[src/rtl/ls_mem_responder.sv]
// Memory-side responder for LS tile requests: one request at a time through
// IDLE/ACCESS/RESP, a 2**addr_width-word local memory, and saturating access counters.
module ls_mem_responder #(
  parameter int ctrl_width = 13,
  parameter int data_width = 32,
  parameter int addr_width = 6,
  parameter int cnt_width  = 16
) (
  input  logic                  clk,
  input  logic                  reset,
  input  logic                  en,
  input  logic                  req_valid,
  output logic                  req_ready,
  input  logic [ctrl_width-1:0] req_ctrl,
  input  logic [data_width-1:0] req_wdata,
  output logic                  rsp_valid,
  input  logic                  rsp_ready,
  output logic [data_width-1:0] rsp_rdata,
  output logic                  rsp_op,
  output logic [addr_width-1:0] rsp_addr,
  output logic [cnt_width-1:0]  rd_count,
  output logic [cnt_width-1:0]  wr_count
);

  localparam int depth = 1 << addr_width;
  localparam logic [cnt_width-1:0] cnt_max = '1;
  localparam logic [cnt_width-1:0] cnt_one = cnt_width'(1);

  if (ctrl_width != 2 * addr_width + 1) begin : g_bad_ctrl_width
    $error("ls_mem_responder: ctrl_width must equal 2*addr_width+1");
  end

  typedef enum logic [1:0] {
    IDLE   = 2'd0,
    ACCESS = 2'd1,
    RESP   = 2'd2
  } state_t;

  state_t state_reg, state_next;

  logic                  accept;
  logic                  access;
  logic                  rsp_fire;

  logic [addr_width-1:0] ea_next;
  logic [addr_width-1:0] ea_reg;
  logic                  op_reg;
  logic [data_width-1:0] wdata_reg;

  logic [data_width-1:0] rsp_rdata_reg;
  logic                  rsp_op_reg;
  logic [addr_width-1:0] rsp_addr_reg;
  logic [cnt_width-1:0]  rd_count_reg;
  logic [cnt_width-1:0]  wr_count_reg;

  logic [data_width-1:0] mem_word [depth];
  logic [data_width-1:0] mem_rd;

  // Carry out of the address add is dropped, giving modulo-depth wrap.
  assign ea_next = req_ctrl[addr_width:1] + req_ctrl[ctrl_width-1 -: addr_width];
  assign mem_rd  = mem_word[ea_reg];

  always_ff @(posedge clk or negedge reset) begin
    if (!reset) begin
      state_reg <= IDLE;
    end else begin
      state_reg <= state_next;
    end
  end

  always_comb begin
    state_next = state_reg;
    req_ready  = 1'b0;
    rsp_valid  = 1'b0;
    accept     = 1'b0;
    access     = 1'b0;
    rsp_fire   = 1'b0;
    case (state_reg)
      IDLE: begin
        // Held low during reset so no request is seen as accepted.
        req_ready = en & reset;
        if (req_valid && req_ready) begin
          accept     = 1'b1;
          state_next = ACCESS;
        end
      end
      ACCESS: begin
        access     = 1'b1;
        state_next = RESP;
      end
      RESP: begin
        rsp_valid = 1'b1;
        if (rsp_ready) begin
          rsp_fire   = 1'b1;
          state_next = IDLE;
        end
      end
      default: begin
        state_next = IDLE;
      end
    endcase
  end

  always_ff @(posedge clk or negedge reset) begin
    if (!reset) begin
      ea_reg    <= '0;
      op_reg    <= 1'b0;
      wdata_reg <= '0;
    end else if (accept) begin
      ea_reg    <= ea_next;
      op_reg    <= req_ctrl[0];
      wdata_reg <= req_wdata;
    end
  end

  always_ff @(posedge clk or negedge reset) begin
    if (!reset) begin
      rsp_rdata_reg <= '0;
      rsp_op_reg    <= 1'b0;
      rsp_addr_reg  <= '0;
    end else if (access) begin
      rsp_rdata_reg <= op_reg ? wdata_reg : mem_rd;
      rsp_op_reg    <= op_reg;
      rsp_addr_reg  <= ea_reg;
    end
  end

  always_ff @(posedge clk or negedge reset) begin
    if (!reset) begin
      rd_count_reg <= '0;
      wr_count_reg <= '0;
    end else if (rsp_fire) begin
      if (!rsp_op_reg && rd_count_reg != cnt_max) begin
        rd_count_reg <= rd_count_reg + cnt_one;
      end
      if (rsp_op_reg && wr_count_reg != cnt_max) begin
        wr_count_reg <= wr_count_reg + cnt_one;
      end
    end
  end

  // One resettable register per memory word; written only from ACCESS on a store.
  for (genvar gi = 0; gi < depth; gi++) begin : g_mem
    logic [data_width-1:0] word_reg;

    always_ff @(posedge clk or negedge reset) begin
      if (!reset) begin
        word_reg <= '0;
      end else if (access && op_reg && ea_reg == addr_width'(gi)) begin
        word_reg <= wdata_reg;
      end
    end

    assign mem_word[gi] = word_reg;
  end

  assign rsp_rdata = rsp_rdata_reg;
  assign rsp_op    = rsp_op_reg;
  assign rsp_addr  = rsp_addr_reg;
  assign rd_count  = rd_count_reg;
  assign wr_count  = wr_count_reg;

endmodule

[config.mk]
export PLATFORM = asap7
export DESIGN_NAME = ls_mem_responder
export DESIGN_NICKNAME = d
export VERILOG_FILES = /design/src/rtl/ls_mem_responder.sv
export SDC_FILE = /design/constraint.sdc
export NUM_CORES = 2
export LEC_CHECK = 0
export BUFFER_PORTS_ARGS = -buffer_cell BUFx2_ASAP7_75t_R
export CORE_ASPECT_RATIO = 1.1
export CORE_MARGIN = 1
export CORE_UTILIZATION = 40
export CORNER = TC
export DETAILED_ROUTE_END_ITERATION = 10
export PLACE_DENSITY = 0.59
export SETUP_SLACK_MARGIN = 50.0
export SLEW_MARGIN = 20
export SYNTH_ARGS = -nofsm -noshare
export SYNTH_HDL_FRONTEND = slang
export SYNTH_SLANG_ARGS = --single-unit
[constraint.sdc]
# times in ps, capacitances in fF
create_clock -name clk -period 400 [get_ports clk]
set_input_delay 20 -clock clk [delete_from_list [all_inputs] [get_ports clk]]
set_output_delay 20 -clock clk [all_outputs]
set_load 0.5 [all_outputs]
==> out/qor.csv <==
metric;value;unit
remaining_drc_errors;0;
numCtsBuffers;122;
holdPathEnd;wdata_reg[30];
finalClockSkew;17.6;ps
grt_overflow;0;
r2r_start;ea_reg[1];
cp.arrival;542;ps
slowest_stage;DFFASRHQNx1;
drt_wl_total;51.3;mm
die_h;69.7;microns
gp_congestion;0.592;
hpwl;33.0;mm
hp-start;req_wdata[30];
reg2regPathDepth;10;
finalCritPeriodShare;106;%
synthTopCellsByCount;DFFASRHQNx1 (2160), NAND2x1 (2055), AND2x2 (1235);
ys_ff_latch;2160;
synth_cell_types;38;
rows;250;
holdPathStages;9;
place_ws;-30.1;ps
ys_warn_count;1;
wl_m4;6.21;mm
reg2reg_slack;-25;ps
post-route-util;46.2;%
drt_iter0_markers;3355;
vias;123291;
maxSlewViolCount;0;
path_max_fanout;24;
worst_setup_path_start_kind;flip-flop;
powerDensity;9660;mW/mm^2
clk_pin_slew_worst_paths;18;ps
peakVddDrop;5.29;mV
grt_pass1_vias;105299;
cap_violations;0;
largest_reg_flops;2048;
grt_pass1_wl;71.1;mm
max_freq;2.36;GHz
drive_gt1_share;35.1;%
synth_most_common_cell;DFFASRHQNx1;
rsz0062_at_grt;yes;
cts_tree;built;
critPathRequiredTime;518;ps
setup_ws;-24.6;ps
io_pins;123;
clock_latency;136;ps
n_antenna_cell;0;
nFillCells;20056;
total_power;0.0185;W
grt_start_max_net_pins;122;
path_common_cell;BUFx12f;
grt_usage;13.3;%
drt-m2-wl;17.1;mm
wire_per_inst;3.51;microns
synth_area;0.00167;sq mm
p_leak;1610;nW
hold_path.class;primary input to flip-flop;
worst_slew_pin_slew;282;ps
rr_endpoint;rsp_rdata[0];
ys_seq_area_share;49.1;%
relSlewSlack;12.0;%
synth_cells;11334;
cts_buffer_depth;4;
drt_pass1_iterations;5;
area_growth_syn_to_layout;15.0;%
vias_per_cell;8.43;
async_flop_share;100;%
yosysTopAreaCell;DFFASRHQNx1;
nets;13830;
cts_sinks;2160;
setup_viol;118;
synth-main-ff-cell;DFFASRHQNx1;
postRouteAntennaNets;0;
slowest_delay;62;ps
synth.avg_cell_area;0.147;sq um
numPortBuffers;122;
yosysTopAreaCellShare;49.1;%
failed_checks;setup timing;
dr_wl_m3;26.1;mm
ys_top_cells_by_area;DFFASRHQNx1 (49%), NAND2x1 (11%), AOI21x1 (8.5%);
outcome;finished, violations left;
fin_crit;425;ps
fp.dieArea;0.00443;sq mm
fp.dieW;63.5;microns
cts_root_buf;BUFx16f;
h-tree-depth;3;
crit_chain;BUFx3 -> BUFx12f -> BUFx12f -> BUFx6f -> BUFx16f -> BUFx4 -> OA211x2 -> OR4x1 -> AO221x2 -> OA21x2;
coreArea;0.00415;sq mm
start_util;40.1;%
crit_type;flip-flop to flip-flop;
cp-end-kind;flip-flop;
hold_viol;0;
## metrics by stage
| step | TNS (ps) | hold slack [ps] | instances | area [sq um] |
|---|---|---|---|---|
| 3_3_place_gp | -124 | 44.9 | 13926 | 1780 |
| 3_5_place_dp | -140 | 45.2 | 13926 | 1780 |
| 4_1_cts | -88.4 | 0.180 | 14547 | 1890 |
| 2_1_floorplan | 0 | -1.16 | 13493 | 1760 |
| 5_1_grt | -811 | 18.4 | 14633 | 1920 |
| 6_report | -842 | 28.4 | 14633 | 1920 |
## worst max path at each step
stage               startpoint               endpoint  cells past startpoint
finish               ea_reg[1]           rsp_rdata[0]                     10
global route         ea_reg[1]           rsp_rdata[9]                     12
CTS                  ea_reg[0]           rsp_rdata[6]                      8
detailed placement   ea_reg[1]           rsp_rdata[6]                     10
global placement     ea_reg[1]           rsp_rdata[6]                     10
floorplan            ea_reg[1]  g_mem[3].word_reg[10]                      9
## where the power goes
group	internal, W	total, W	switching, W
Combinational	0.00297	0.00674	0.00376
Sequential	0.00512	0.00579	0.000675
Clock	0.00355	0.00598	0.00243
## cell usage in the layout, fill, tap and decap left out, types with 47 or more instances in the layout
cell type / n
OA21x2: 907
DFFASRHQNx1: 2160
INVx1: 911
BUFx24: 127
OA211x2: 832
BUFx2: 444
BUFx3: 379
AOI21x1: 1218
OA33x2: 128
AND3x1: 74
BUFx10: 47
BUFx6f: 244
AO33x2: 96
BUFx12f: 96
AND2x2: 1229
OR3x1: 150
OR4x1: 80
NAND2x1: 2028
TIEHIx1: 2160
AO21x1: 76
NOR2x1: 56
## area by class of cell
type	count	area (sq um)	share of cell area (%)
clock buffers	180	62.9	3.28
clock inverters	47	4.42	0.231
inverters	919	40.6	2.12
multi-input cells	7148	725	37.8
flip-flops and latches	2160	819	42.7
well taps	752	21.9	1.14
tie cells	2160	94.5	4.93
repair buffers	1266	148	7.71
repair inverters	1	0.0875	0.00456
## per-layer routing
metal / share of wire [%] / global-route usage [%]
M7: 0.012 / 0.0148
M6: 0.049 / 0.0374
M5: 3.8 / 3.12
M4: 12 / 3.30
M3: 51 / 28.1
M2: 33 / 30.1
## critical path: cells and delay by family (launching register included)
| family | cells | cell delay, ps |
|---|---|---|
| buffers and inverters | 6 | 161 |
| AOI/OAI and AO/OA | 3 | 111 |
| DFF | 1 | 62 |
| and+or+nand+nor | 1 | 42 |
## cells by family after synthesis
kind of cell / Yosys count / synth area share (%)
flip-flops: 2160 / 49.1
AO/OA/AOI/OAI: 3331 / 22.8
adder cells (fa/ha/maj): 3 / 0.0324
XOR/XNOR: 27 / 0.261
AND/OR/NAND/NOR: 3786 / 20.0
buffers and inverters: 2026 / 7.72
other: 1 / 0.00262
## timing repair
item	in CTS	in global routing
hold endpoints to repair	936	0
hold buffers	313	0
setup buffers	44	35
gates resized for setup	258	206
pin swaps	39	64
cloned	37	44
setup endpoints to repair	2061	2044
No activity file was read; power rests on OpenSTA's default activity.
